### config.mk
export PLATFORM = asap7
export DESIGN_NAME = arcade_ce_gen
export DESIGN_NICKNAME = d
export VERILOG_FILES = /design/src/rtl/arcade_ce_pkg.sv /design/src/rtl/arcade_ce_chan.sv /design/src/rtl/arcade_ce_gen.sv
export SDC_FILE = /design/constraint.sdc
export NUM_CORES = 1
export LEC_CHECK = 0
export ABC_AREA = 1
export BUFFER_PORTS_ARGS = -buffer_cell BUFx2_ASAP7_75t_R
export CAP_MARGIN = 40
export CORE_ASPECT_RATIO = 0.6
export CORE_MARGIN = 1
export CORE_UTILIZATION = 34
export CORNER = BC
export DETAILED_ROUTE_END_ITERATION = 7
export PLACE_DENSITY = 0.55
export REMOVE_ABC_BUFFERS = 1
export SLEW_MARGIN = 30
export SYNTH_ARGS = -nofsm -noshare
export SYNTH_HDL_FRONTEND = slang
export SYNTH_SLANG_ARGS = --single-unit
### constraint.sdc
# times in ps, capacitances in fF
create_clock -name clk_sys -period 640 [get_ports clk_sys]
set_input_delay 64 -clock clk_sys [delete_from_list [all_inputs] [get_ports clk_sys]]
set_output_delay 64 -clock clk_sys [all_outputs]
set_load 5 [all_outputs]
### src/rtl/arcade_ce_pkg.sv
// Shared types and helpers for the arcade_ce_gen fractional clock-enable generator.
// Optional ce counters are built when CEGEN_CNT_EN is defined.
package arcade_ce_pkg;

    localparam int unsigned CNT_W       = 16;
    localparam int unsigned RATIO_MAX_W = 32;
    localparam int unsigned MAX_CH      = 8;

    typedef struct packed {
        logic [RATIO_MAX_W-1:0] num;
        logic [RATIO_MAX_W-1:0] den;
    } ratio_t;

    // Extract channel idx (w bits per field) from zero-extended packed INIT vectors.
    function automatic ratio_t ratio_unpack(
        input logic [MAX_CH*RATIO_MAX_W-1:0] num_vec,
        input logic [MAX_CH*RATIO_MAX_W-1:0] den_vec,
        input int unsigned                   idx,
        input int unsigned                   w
    );
        ratio_t r;
        r = '0;
        for (int unsigned b = 0; b < w; b++) begin
            r.num[b] = num_vec[idx*w + b];
            r.den[b] = den_vec[idx*w + b];
        end
        return r;
    endfunction

endpackage

### src/rtl/arcade_ce_chan.sv
// One fractional clock-enable channel: num/den accumulator, ratio shadow with pending flag
// and, when CEGEN_CNT_EN is defined, a wrapping 16-bit ce counter.
import arcade_ce_pkg::*;

module arcade_ce_chan #(
    parameter int unsigned ACC_W = 8,
    parameter ratio_t      INIT  = '0
) (
    input  logic             clk_i,
    input  logic             rst_i,
    input  logic             pause_i,
    input  logic             sync_i,
    input  logic             wr_i,
    input  logic [ACC_W-1:0] wr_num_i,
    input  logic [ACC_W-1:0] wr_den_i,
    output logic             ce_o,
    output logic             pend_d_o
`ifdef CEGEN_CNT_EN
    ,
    output logic [CNT_W-1:0] cnt_o
`endif
);

    logic [ACC_W-1:0] acc_q, acc_d;
    logic [ACC_W-1:0] num_q, num_d;
    logic [ACC_W-1:0] den_q, den_d;
    logic [ACC_W-1:0] shn_q, shn_d;
    logic [ACC_W-1:0] shd_q, shd_d;
    logic             pend_q, pend_d;
    logic             ce_q, ce_d;
    logic [ACC_W:0]   sum;
    logic [ACC_W:0]   sum_sub;
    logic             apply;

    always_comb begin
        sum     = {1'b0, acc_q} + {1'b0, num_q};
        sum_sub = sum - {1'b0, den_q};
        acc_d   = acc_q;
        ce_d    = 1'b0;
        apply   = 1'b0;
        if (sync_i) begin
            acc_d = '0;
            apply = pend_q;
        end else if (den_q == '0) begin
            acc_d = '0;
            apply = pend_q;
        end else if (!pause_i) begin
            if (num_q >= den_q) begin
                ce_d  = 1'b1;
                acc_d = '0;
            end else if (sum >= {1'b0, den_q}) begin
                ce_d  = 1'b1;
                acc_d = sum_sub[ACC_W-1:0];
            end else begin
                acc_d = sum[ACC_W-1:0];
            end
            apply = ce_d & pend_q;
        end

        num_d  = num_q;
        den_d  = den_q;
        pend_d = pend_q;
        shn_d  = shn_q;
        shd_d  = shd_q;
        if (apply) begin
            num_d  = shn_q;
            den_d  = shd_q;
            acc_d  = '0;
            pend_d = 1'b0;
        end
        // A write lands after any apply, so same-edge writes always remain pending.
        if (wr_i) begin
            shn_d  = wr_num_i;
            shd_d  = wr_den_i;
            pend_d = 1'b1;
        end
    end

    always_ff @(posedge clk_i or posedge rst_i) begin
        if (rst_i) begin
            acc_q  <= '0;
            num_q  <= INIT.num[ACC_W-1:0];
            den_q  <= INIT.den[ACC_W-1:0];
            shn_q  <= '0;
            shd_q  <= '0;
            pend_q <= 1'b0;
            ce_q   <= 1'b0;
        end else begin
            acc_q  <= acc_d;
            num_q  <= num_d;
            den_q  <= den_d;
            shn_q  <= shn_d;
            shd_q  <= shd_d;
            pend_q <= pend_d;
            ce_q   <= ce_d;
        end
    end

    assign ce_o     = ce_q;
    assign pend_d_o = pend_d;

`ifdef CEGEN_CNT_EN
    logic [CNT_W-1:0] cnt_q;

    always_ff @(posedge clk_i or posedge rst_i) begin
        if (rst_i) begin
            cnt_q <= '0;
        end else if (ce_d) begin
            cnt_q <= cnt_q + 1'b1;
        end
    end

    assign cnt_o = cnt_q;
`endif

endmodule

### src/rtl/arcade_ce_gen.sv
// Multi-channel fractional clock-enable generator (num/den per channel, pause, sync, reprogramming).
// Define CEGEN_CNT_EN to build per-channel ce counters readable through cnt_o.
import arcade_ce_pkg::*;

module arcade_ce_gen #(
    parameter int unsigned              NUM_CH   = 3,
    parameter int unsigned              ACC_W    = 8,
    parameter logic [NUM_CH*ACC_W-1:0]  INIT_NUM = {8'd3, 8'd1, 8'd1},
    parameter logic [NUM_CH*ACC_W-1:0]  INIT_DEN = {8'd40, 8'd6, 8'd4},
    localparam int unsigned             CH_W     = (NUM_CH > 1) ? $clog2(NUM_CH) : 1
) (
    input  logic              clk_sys,
    input  logic              reset,
    input  logic              pause,
    input  logic              sync,
    input  logic              cfg_wr,
    input  logic [CH_W-1:0]   cfg_ch,
    input  logic [ACC_W-1:0]  cfg_num,
    input  logic [ACC_W-1:0]  cfg_den,
    output logic              cfg_busy,
    output logic [NUM_CH-1:0] ce,
    output logic [CNT_W-1:0]  cnt_o
);

    localparam logic [MAX_CH*RATIO_MAX_W-1:0] NUM_EXT = (MAX_CH*RATIO_MAX_W)'(INIT_NUM);
    localparam logic [MAX_CH*RATIO_MAX_W-1:0] DEN_EXT = (MAX_CH*RATIO_MAX_W)'(INIT_DEN);

    logic [NUM_CH-1:0] pend_d;
    logic              busy_q;
`ifdef CEGEN_CNT_EN
    logic [CNT_W-1:0]  cnt_ch [NUM_CH];
`endif

    for (genvar i = 0; i < NUM_CH; i++) begin : g_ch
        localparam ratio_t INIT_I = ratio_unpack(NUM_EXT, DEN_EXT, i, ACC_W);

        arcade_ce_chan #(
            .ACC_W (ACC_W),
            .INIT  (INIT_I)
        ) u_chan (
            .clk_i    (clk_sys),
            .rst_i    (reset),
            .pause_i  (pause),
            .sync_i   (sync),
            .wr_i     (cfg_wr && (cfg_ch == CH_W'(i))),
            .wr_num_i (cfg_num),
            .wr_den_i (cfg_den),
            .ce_o     (ce[i]),
            .pend_d_o (pend_d[i])
`ifdef CEGEN_CNT_EN
            ,
            .cnt_o    (cnt_ch[i])
`endif
        );
    end

    always_ff @(posedge clk_sys or posedge reset) begin
        if (reset) begin
            busy_q <= 1'b0;
        end else begin
            busy_q <= |pend_d;
        end
    end

    assign cfg_busy = busy_q;

`ifdef CEGEN_CNT_EN
    always_comb begin
        cnt_o = '0;
        for (int unsigned i = 0; i < NUM_CH; i++) begin
            if (cfg_ch == CH_W'(i)) begin
                cnt_o = cnt_ch[i];
            end
        end
    end
`else
    assign cnt_o = '0;
`endif

endmodule

==> out/summary.md, run 1 <==
Timing
• 500 ps — min Tclk post-route
• 0.584 — Rel. slew slack
• 133 ps — Worst-Margin Slew
• 0 — Max Slew Vio Count
• 0 — endpoints failing setup
• 7.27 ps — post-route clock skew
• no — unrepaired setup endpoints after global routing
• 0 — final hold viol count
• 2000 MHz — maximum frequency from static timing analysis
• 0.781 — final worst-path cycle share
• 0 ps — Setup Total Neg Slack

Pwr
• 2.43 mW — total design power
• 0.200 — clock power share
• 0.452 — net switching share of the total power
• 82.4 nW — Leak
• 0.208 — sequential group share of total power
• 3.24 mV — Worst VDD drop
• 1.33 mW — internal power summed over all cells
• 15600 nW/um^2 — cell area power density
• 1.10 mW — net switching power
• 0.592 — combinational fraction of design power

Flow run
• 0 — count of max-cap constraint violations

Global routing
• 49 — largest net degree at the start of global routing
• 7960 — via count of the first global-routing pass
• 0 — total overflow reported by the global router
• 4250 um — global-route wire length before repair
• 0.0683 — global router's overall resource usage

Detailed routing
• 192 — violation count after the first detailed-routing iteration
• 2710 um — Routed Wire Length
• 0 — Post-route DRC
• 1400 um — length of routed wiring on M2
• 3 — Pre-antenna DRT Iters
• 0 — post-route ant nets
• 2.01 um — Wirelength per Cell
• 6.62 — routed vias/inst
• 1080 um — total M3 wirelength after detailed routing
• M5 — highest metal layer with signal wires
• 181 um — M4 wire length
• 8937 — DR vias

Floorplanning
• 401 sq um — core outline area
• 0.347 — Starting Density
• 17.7 um — vertical extent of the die
• 43 — Top-Level Pins
• 496 sq um — area enclosed by the die boundary
• 28.1 um — die width
• 57 — cell row count

Placed design
• 2190 um — total half-perimeter wirelength after legalization and detailed placement
• 26 — number of port buffers
• 1319 — total placed cells including tap cells
• 0.566 — Routability Congestion

Yosys
• 139 sq um — cell area after synthesis
• 127 — Yosys reg bits
• 1 — synthesis warning total
• 0.346 — sequential-to-total area share from yosys stat
• 1060 — Synth Instances
• 0.131 sq um — synthesized area per cell
• 38 — Synth cell types

Clock network
• 4 — Clock H-tree levels
• 10 ps — clock slew at the register clock pins of the worst setup and hold paths
• 2 — Max Buffers Root-to-Sink
• 61 ps — worst-skew pair later-pin latency
• built — CTS tree
• 17 — TritonCTS Buffers
• 0 — quantity of gates resized following cts
• 0 — Post-CTS Repair Setup Buffers
• 0 — # hold bufs at CTS
• 127 — clock sink count
• BUFx8 — root buf cell

Setup path
• 683 ps — critical path required time
• 5 — Crit path buffers/inverters
• FAx1 — Crit-path slowest cell
• FAx1 — Top cell by count, worst path
• adder cells — Top Family by Delay on Critical Path
• flop to flop — Worst Path Class, Setup
• INVx1 -> FAx1 -> FAx1 -> INVx1 -> FAx1 -> INVx1 -> FAx1 -> INVx1 -> FAx1 -> NAND3x1 -> AOI21x1 -> NAND2x1 -> AOI21x1 -> OAI21x1 -> BUFx3 -> NAND2x1 -> OAI21x1 — critical path cell sequence
• 17 — cell count of the worst reg-to-reg path
• flop — crit path launch type
• 26 — biggest fanout along the worst timing path
• flop — critical path endpoint category
• 543 ps — arrival time reported for the critical path endpoint
• 140 ps — worst reg-to-reg setup slack
• g_ch[2].u_chan.num_q[1]$_DFFE_PP1P_ — origin of the critical flop-to-flop path
• g_ch[2].u_chan.num_q[2]$_DFFE_PP0P_ — terminus of the critical flop-to-flop path
• 77 ps — stage delay of the slowest cell on the critical path

Layout
• 12.0% — Synth-to-Final Area Change
• 0.171 — share of final-layout standard cells stronger than drive strength 1
• 1350 — Finished Layout Cells
• 1231 — nets@finish
• 0 — antenna cell count

Run status
• finished clean — result of the run

Min path
• input pin to asynchronous set/reset pin — path category of the worst min-delay check

[power groups by stage]
stage / logic (mW) / clock network (mW) / registers, mW
after CTS: 1.44 / 0.491 / 0.507
after floorplan: 1.31 / 0 / 0.491
after global placement: 1.43 / 0 / 0.511
final: 1.44 / 0.486 / 0.507
after global routing: 1.51 / 0.503 / 0.515
after detailed placement: 1.44 / 0 / 0.511
[cell type report]
| type | count | area, sq um |
|---|---|---|
| Tap cell | 143 | 4.17 |
| Timing Repair Buffer | 37 | 3.99 |
| Sequential cell | 127 | 48.1 |
| Tie cell | 143 | 6.25 |
| Fill cell | 2009 | 245 |
| Clock buffer | 31 | 7.92 |
| Inverter | 164 | 7.29 |
| Multi-Input combinational cell | 705 | 78.0 |
[kinds of logic (layout without fill, tap and decap cells)]
family	Yosys count	in the layout	synth area share
buffers and inverters	226	232	0.0922
adders and majority gates	18	18	0.0238
DFF	127	127	0.346
other	2	143	0.000629
and+or+nand+nor	365	365	0.259
AOI/OAI and AO/OA	267	267	0.215
xor gates and xnor gates	55	55	0.0634
[registers in the layout, indices dropped and copies added, names as in the netlist]
name                flops
cfg_busy                1
g_ch.u_chan.acc_q      24
g_ch.u_chan.ce_o        3
g_ch.u_chan.den_q      24
g_ch.u_chan.num_q      24
g_ch.u_chan.pend_q      3
g_ch.u_chan.shd_q      24
g_ch.u_chan.shn_q      24
[synthesized netlist by cell type]
library cell | n | area [sq um]
INVx1 | 158 | 6.91
NAND2x1 | 144 | 12.6
DFFASRHQNx1 | 127 | 48.1
NOR2x1 | 111 | 9.71
OAI21x1 | 109 | 12.7
AO21x1 | 70 | 6.12
AOI21x1 | 56 | 6.53
BUFx2 | 41 | 2.99
XOR2x2 | 39 | 6.25
NAND3x1 | 27 | 4.33
OR2x2 | 20 | 1.75
NAND2x2 | 18 | 2.62
AND2x2 | 16 | 1.40
XNOR2x2 | 16 | 2.57
FAx1 | 13 | 2.65
BUFx3 | 10 | 0.875
AND3x1 | 8 | 0.700
NOR2x2 | 7 | 1.02
NOR3x1 | 7 | 1.12
OA21x2 | 7 | 0.714
AO22x1 | 6 | 0.787
INVx2 | 6 | 0.350
OAI22x1 | 6 | 0.875
AOI22x1 | 5 | 0.729
BUFx4f | 5 | 0.583
MAJx2 | 5 | 0.656
BUFx6f | 4 | 0.583
OR4x1 | 3 | 0.306
OR5x1 | 3 | 0.350
AO221x1 | 2 | 0.292
AOI211x1 | 2 | 0.350
BUFx12f | 2 | 0.525
OA22x2 | 2 | 0.292
AND4x1 | 1 | 0.102
AO211x2 | 1 | 0.233
AOI221x1 | 1 | 0.204
TIEHIx1 | 1 | 0.0437
TIELOx1 | 1 | 0.0437
[layout by cell type, fill, tap and decap left out, drive strengths merged]
| cell type | count |
|---|---|
| AND2 | 16 |
| AND3 | 8 |
| AND4 | 1 |
| AO21 | 70 |
| AO211 | 1 |
| AO22 | 6 |
| AO221 | 2 |
| AOI21 | 56 |
| AOI211 | 2 |
| AOI22 | 5 |
| AOI221 | 1 |
| BUF | 68 |
| DFFASRHQN | 127 |
| FA | 13 |
| INV | 164 |
| MAJ | 5 |
| NAND2 | 162 |
| NAND3 | 27 |
| NOR2 | 118 |
| NOR3 | 7 |
| OA21 | 7 |
| OA22 | 2 |
| OAI21 | 109 |
| OAI22 | 6 |
| OR2 | 20 |
| OR4 | 3 |
| OR5 | 3 |
| TIEHI | 127 |
| TIELO | 16 |
| XNOR2 | 16 |
| XOR2 | 39 |
[metal layers]
metal | GRT usage | up-vias
M6 | 0 | 0
M1 | - | 3423
M3 | 0.107 | 356
M7 | 0 | -
M5 | 0.0140 | 0
M2 | 0.200 | 5109
M4 | 0.0160 | 49
[worst max-delay path by stage]
stage                                              from  slack, ps  depth (start not counted)                                   to
finish              g_ch[2].u_chan.num_q[1]$_DFFE_PP1P_        140                         17  g_ch[2].u_chan.num_q[2]$_DFFE_PP0P_
global route        g_ch[2].u_chan.num_q[1]$_DFFE_PP1P_        114                         17  g_ch[2].u_chan.num_q[2]$_DFFE_PP0P_
CTS                 g_ch[2].u_chan.num_q[1]$_DFFE_PP1P_        142                         17  g_ch[2].u_chan.num_q[2]$_DFFE_PP0P_
detailed placement  g_ch[2].u_chan.num_q[1]$_DFFE_PP1P_        148                         17  g_ch[2].u_chan.den_q[1]$_DFFE_PP0P_
global placement    g_ch[2].u_chan.num_q[1]$_DFFE_PP1P_        153                         17  g_ch[2].u_chan.num_q[1]$_DFFE_PP1P_
floorplan           g_ch[2].u_chan.num_q[1]$_DFFE_PP1P_        124                         16  g_ch[2].u_chan.acc_q[0]$_DFFE_PP0P_
[stage by stage]
step | worst slack [ps] | util | hold WS [ps] | instance area (sq um)
floorplan | 124 | - | 38.3 | 140
global placement | 153 | 0.365 | 39.1 | 146
detailed placement | 148 | 0.369 | 39.2 | 148
CTS | 142 | 0.389 | 12.6 | 156
global route | 114 | 0.389 | 10.8 | 156
finish | 140 | 0.389 | 12.4 | 156
Power figures use the tool's default switching activity.
==> run 2: changes to the inputs <==
--- a/config.mk
+++ b/config.mk
@@ -13,7 +13,7 @@
 export CORE_UTILIZATION = 34
 export CORNER = BC
 export DETAILED_ROUTE_END_ITERATION = 7
-export PLACE_DENSITY = 0.55
+export PLACE_DENSITY = 0.57
 export REMOVE_ABC_BUFFERS = 1
 export SLEW_MARGIN = 30
 export SYNTH_ARGS = -nofsm -noshare
==> constraint.sdc (replaced) <==
# times in ps, capacitances in fF
create_clock -name clk_sys -period 430 [get_ports clk_sys]
set_input_delay 43 -clock clk_sys [delete_from_list [all_inputs] [get_ports clk_sys]]
set_output_delay 43 -clock clk_sys [all_outputs]
set_load 5 [all_outputs]
==> out/summary.md, run 2 (synthesis results as in run 1) <==
Timing
• 0 — final hold viol count, unchanged
• 414 ps — min Tclk post-route, -85.3 ps
• 2410 MHz — maximum frequency from static timing analysis, +21%
• 0.443 — Rel. slew slack, -0.141
• 2.21 ps — Post-Route Hold Slack, -10.2 ps
• 15.5 ps — setup slack after layout, -125 ps
• 0 — endpoints failing setup, unchanged
• 0.964 — final worst-path cycle share, +0.183
• 5.68 ps — post-route clock skew, -1.59 ps
• 0 — Max Slew Vio Count, unchanged
• 178 ps — Worst-Margin Slew, +45.0 ps

Floorplanning
• 43 — Top-Level Pins, unchanged
• 28.1 um — die width, unchanged
• 57 — cell row count, unchanged
• 0.347 — Starting Density, unchanged
• 17.7 um — vertical extent of the die, unchanged
• 401 sq um — core outline area, unchanged
• 496 sq um — area enclosed by the die boundary, unchanged

Detailed routing
• 1.97 um — Wirelength per Cell, -1.8%
• 195 um — M4 wire length, +7.7%
• 1380 um — length of routed wiring on M2, -1.3%
• 0 — post-route ant nets, unchanged
• 9072 — DR vias, +1.5%
• 0 — Post-route DRC, unchanged
• 1090 um — total M3 wirelength after detailed routing, +1.3%
• 3 — Pre-antenna DRT Iters, unchanged
• 2720 um — Routed Wire Length, +0.33%
• 6.57 — routed vias/inst, -0.70%
• 175 — violation count after the first detailed-routing iteration, -8.9%

Pwr
• 83.5 nW — Leak, +1.3%
• 4.69 mV — Worst VDD drop, +45%
• 23000 nW/um^2 — cell area power density, +47%

Setup path
• 16 ps — worst reg-to-reg setup slack, -125 ps
• 472 ps — critical path required time, -211 ps
• 457 ps — arrival time reported for the critical path endpoint, -86 ps
• flop to flop — Worst Path Class, Setup
• flop — critical path endpoint category
• 18 — cell count of the worst reg-to-reg path, +1
• 26 — biggest fanout along the worst timing path, unchanged
• flop — crit path launch type

Run status
• finished clean — result of the run

Clock network
• 4 — Clock H-tree levels, unchanged
• 59 ps — worst-skew pair later-pin latency, -2 ps
• 10 ps — clock slew at the register clock pins of the worst setup and hold paths, about the same
• 127 — clock sink count, unchanged
• 2 — Max Buffers Root-to-Sink, unchanged
• BUFx8 — root buf cell
• 17 — TritonCTS Buffers, unchanged
• built — CTS tree

Global routing
• 0 — total overflow reported by the global router, unchanged
• 0.0691 — global router's overall resource usage, +0.000832
• 8038 — via count of the first global-routing pass, +0.98%
• 33 — largest net degree at the start of global routing, -33%
• 4300 um — global-route wire length before repair, +1.2%

Min path
• input pin to flop — path category of the worst min-delay check
• 2 — Worst Hold Path Cells

Placed design
• 26 — number of port buffers, unchanged
• 0.578 — Routability Congestion, +2.2%
• -14.7 ps — setup slack after placement, -162 ps
• 149 sq um — cell area after placement, +0.63%
• 2240 um — total half-perimeter wirelength after legalization and detailed placement, +2.2%

Layout
• INVx1, NAND2x1, DFFASRHQNx1, TIEHIx1, NOR2x1 — commonest non-fill, non-tap cells in the layout
• INVx1 — most frequent standard cell in the layout excluding fill and tap cells
• 0.192 — share of final-layout standard cells stronger than drive strength 1, +0.0209
• 48.1 sq um — Register Area, unchanged
• 1262 — nets@finish, +2.5%
• 13.1% — Synth-to-Final Area Change
• 2001 — number of fillers in the final layout, -0.40%
• 157 sq um — post-route standard cell area excluding fillers, +0.95%
• 78.0 sq um — area of combinational cells with multiple inputs, about the same
• 0 — antenna cell count, unchanged

Flow run
• 0 — count of max-cap constraint violations, unchanged

run 2: cell types whose count changed in the layout (fill, tap and decap cells not counted), moves of 2 or more:
cell	previous run	this run
BUFx3	3	25
BUFx2	29	39
BUFx12	9	3
BUFx6f	3	5
INVx3	1	3
run 2: repair_timing:
| item | in CTS | in global routing |
|---|---|---|
| endpoints found under the setup margin | 24 | 52 |
| setup buffers | 2 | 4 |
| hold buffers | 10 | 0 |
| resized for setup | 0 | 1 |
| pin swaps | 1 | 2 |
| hold endpoints to repair | 23 | 0 |
run 2: metrics by stage:
step	std cells	power (mW)	setup TNS, ps	utilization
CTS	1376	3.62	0	0.392
detailed placement	1334	2.95	-186	0.371
floorplan	1139	2.68	-1931	-
finish	1380	3.62	0	0.393
global route	1380	3.76	-0.537	0.393
global placement	1332	2.94	-79.6	0.370
run 2: routing by layer:
metal  global-route usage  vias to the layer above  share of wire
M4                 0.0157                       50          0.072
M5                 0.0146                        0          0.018
M7                      0                        -              0
M3                  0.111                      361           0.40
M6                      0                        0              0
M2                  0.200                     5178           0.51
M1                      -                     3483              -
run 2: area by class of cell:
class | instances | area share
repair buffers | 68 | 0.0393
clock buffers | 27 | 0.0440
tie cells | 143 | 0.0398
well taps | 143 | 0.0265
flip-flops and latches | 127 | 0.306
clock inverters | 3 | 0.00148
inverters | 164 | 0.0464
multi-input cells | 705 | 0.496
run 2: where the power goes:
group / leakage [nW] / total, mW / switching, mW / internal (mW)
combinational: 62.4 / 2.23 / 1.27 / 0.957
clock: 6.96 / 0.660 / 0.206 / 0.454
sequential: 14.1 / 0.734 / 0.179 / 0.555
run 2: worst paths after layout:
check | start | endpoint
min | cfg_num[6] | g_ch[2].u_chan.shn_q[6]$_DFFE_PP0P_
max reg2reg | g_ch[2].u_chan.acc_q[0]$_DFFE_PP0P_ | g_ch[2].u_chan.num_q[2]$_DFFE_PP0P_
min in group asynchronous | reset | g_ch[2].u_chan.den_q[0]$_DFFE_PP0P_
max in group asynchronous | reset | g_ch[1].u_chan.shn_q[4]$_DFFE_PP0P_
max | g_ch[2].u_chan.acc_q[0]$_DFFE_PP0P_ | g_ch[2].u_chan.num_q[2]$_DFFE_PP0P_
min reg2reg | g_ch[2].u_chan.shn_q[7]$_DFFE_PP0P_ | g_ch[2].u_chan.num_q[7]$_DFFE_PP0P_
run 2: worst max-delay path, stage by stage, from the launching register on:
cell and delay, ps:
DFFASRHQNx1 51, NOR2x2 16, FAx1 28, INVx1 20, XOR2x2 24, INVx1 14
FAx1 17, INVx1 13, FAx1 14, INVx1 17, FAx1 25, NAND3x1 23
AOI21x1 15, NAND2x2 19, AOI21x1 18, OAI21x1 20, BUFx6f 25, NAND2x1 14
OAI21x1 7
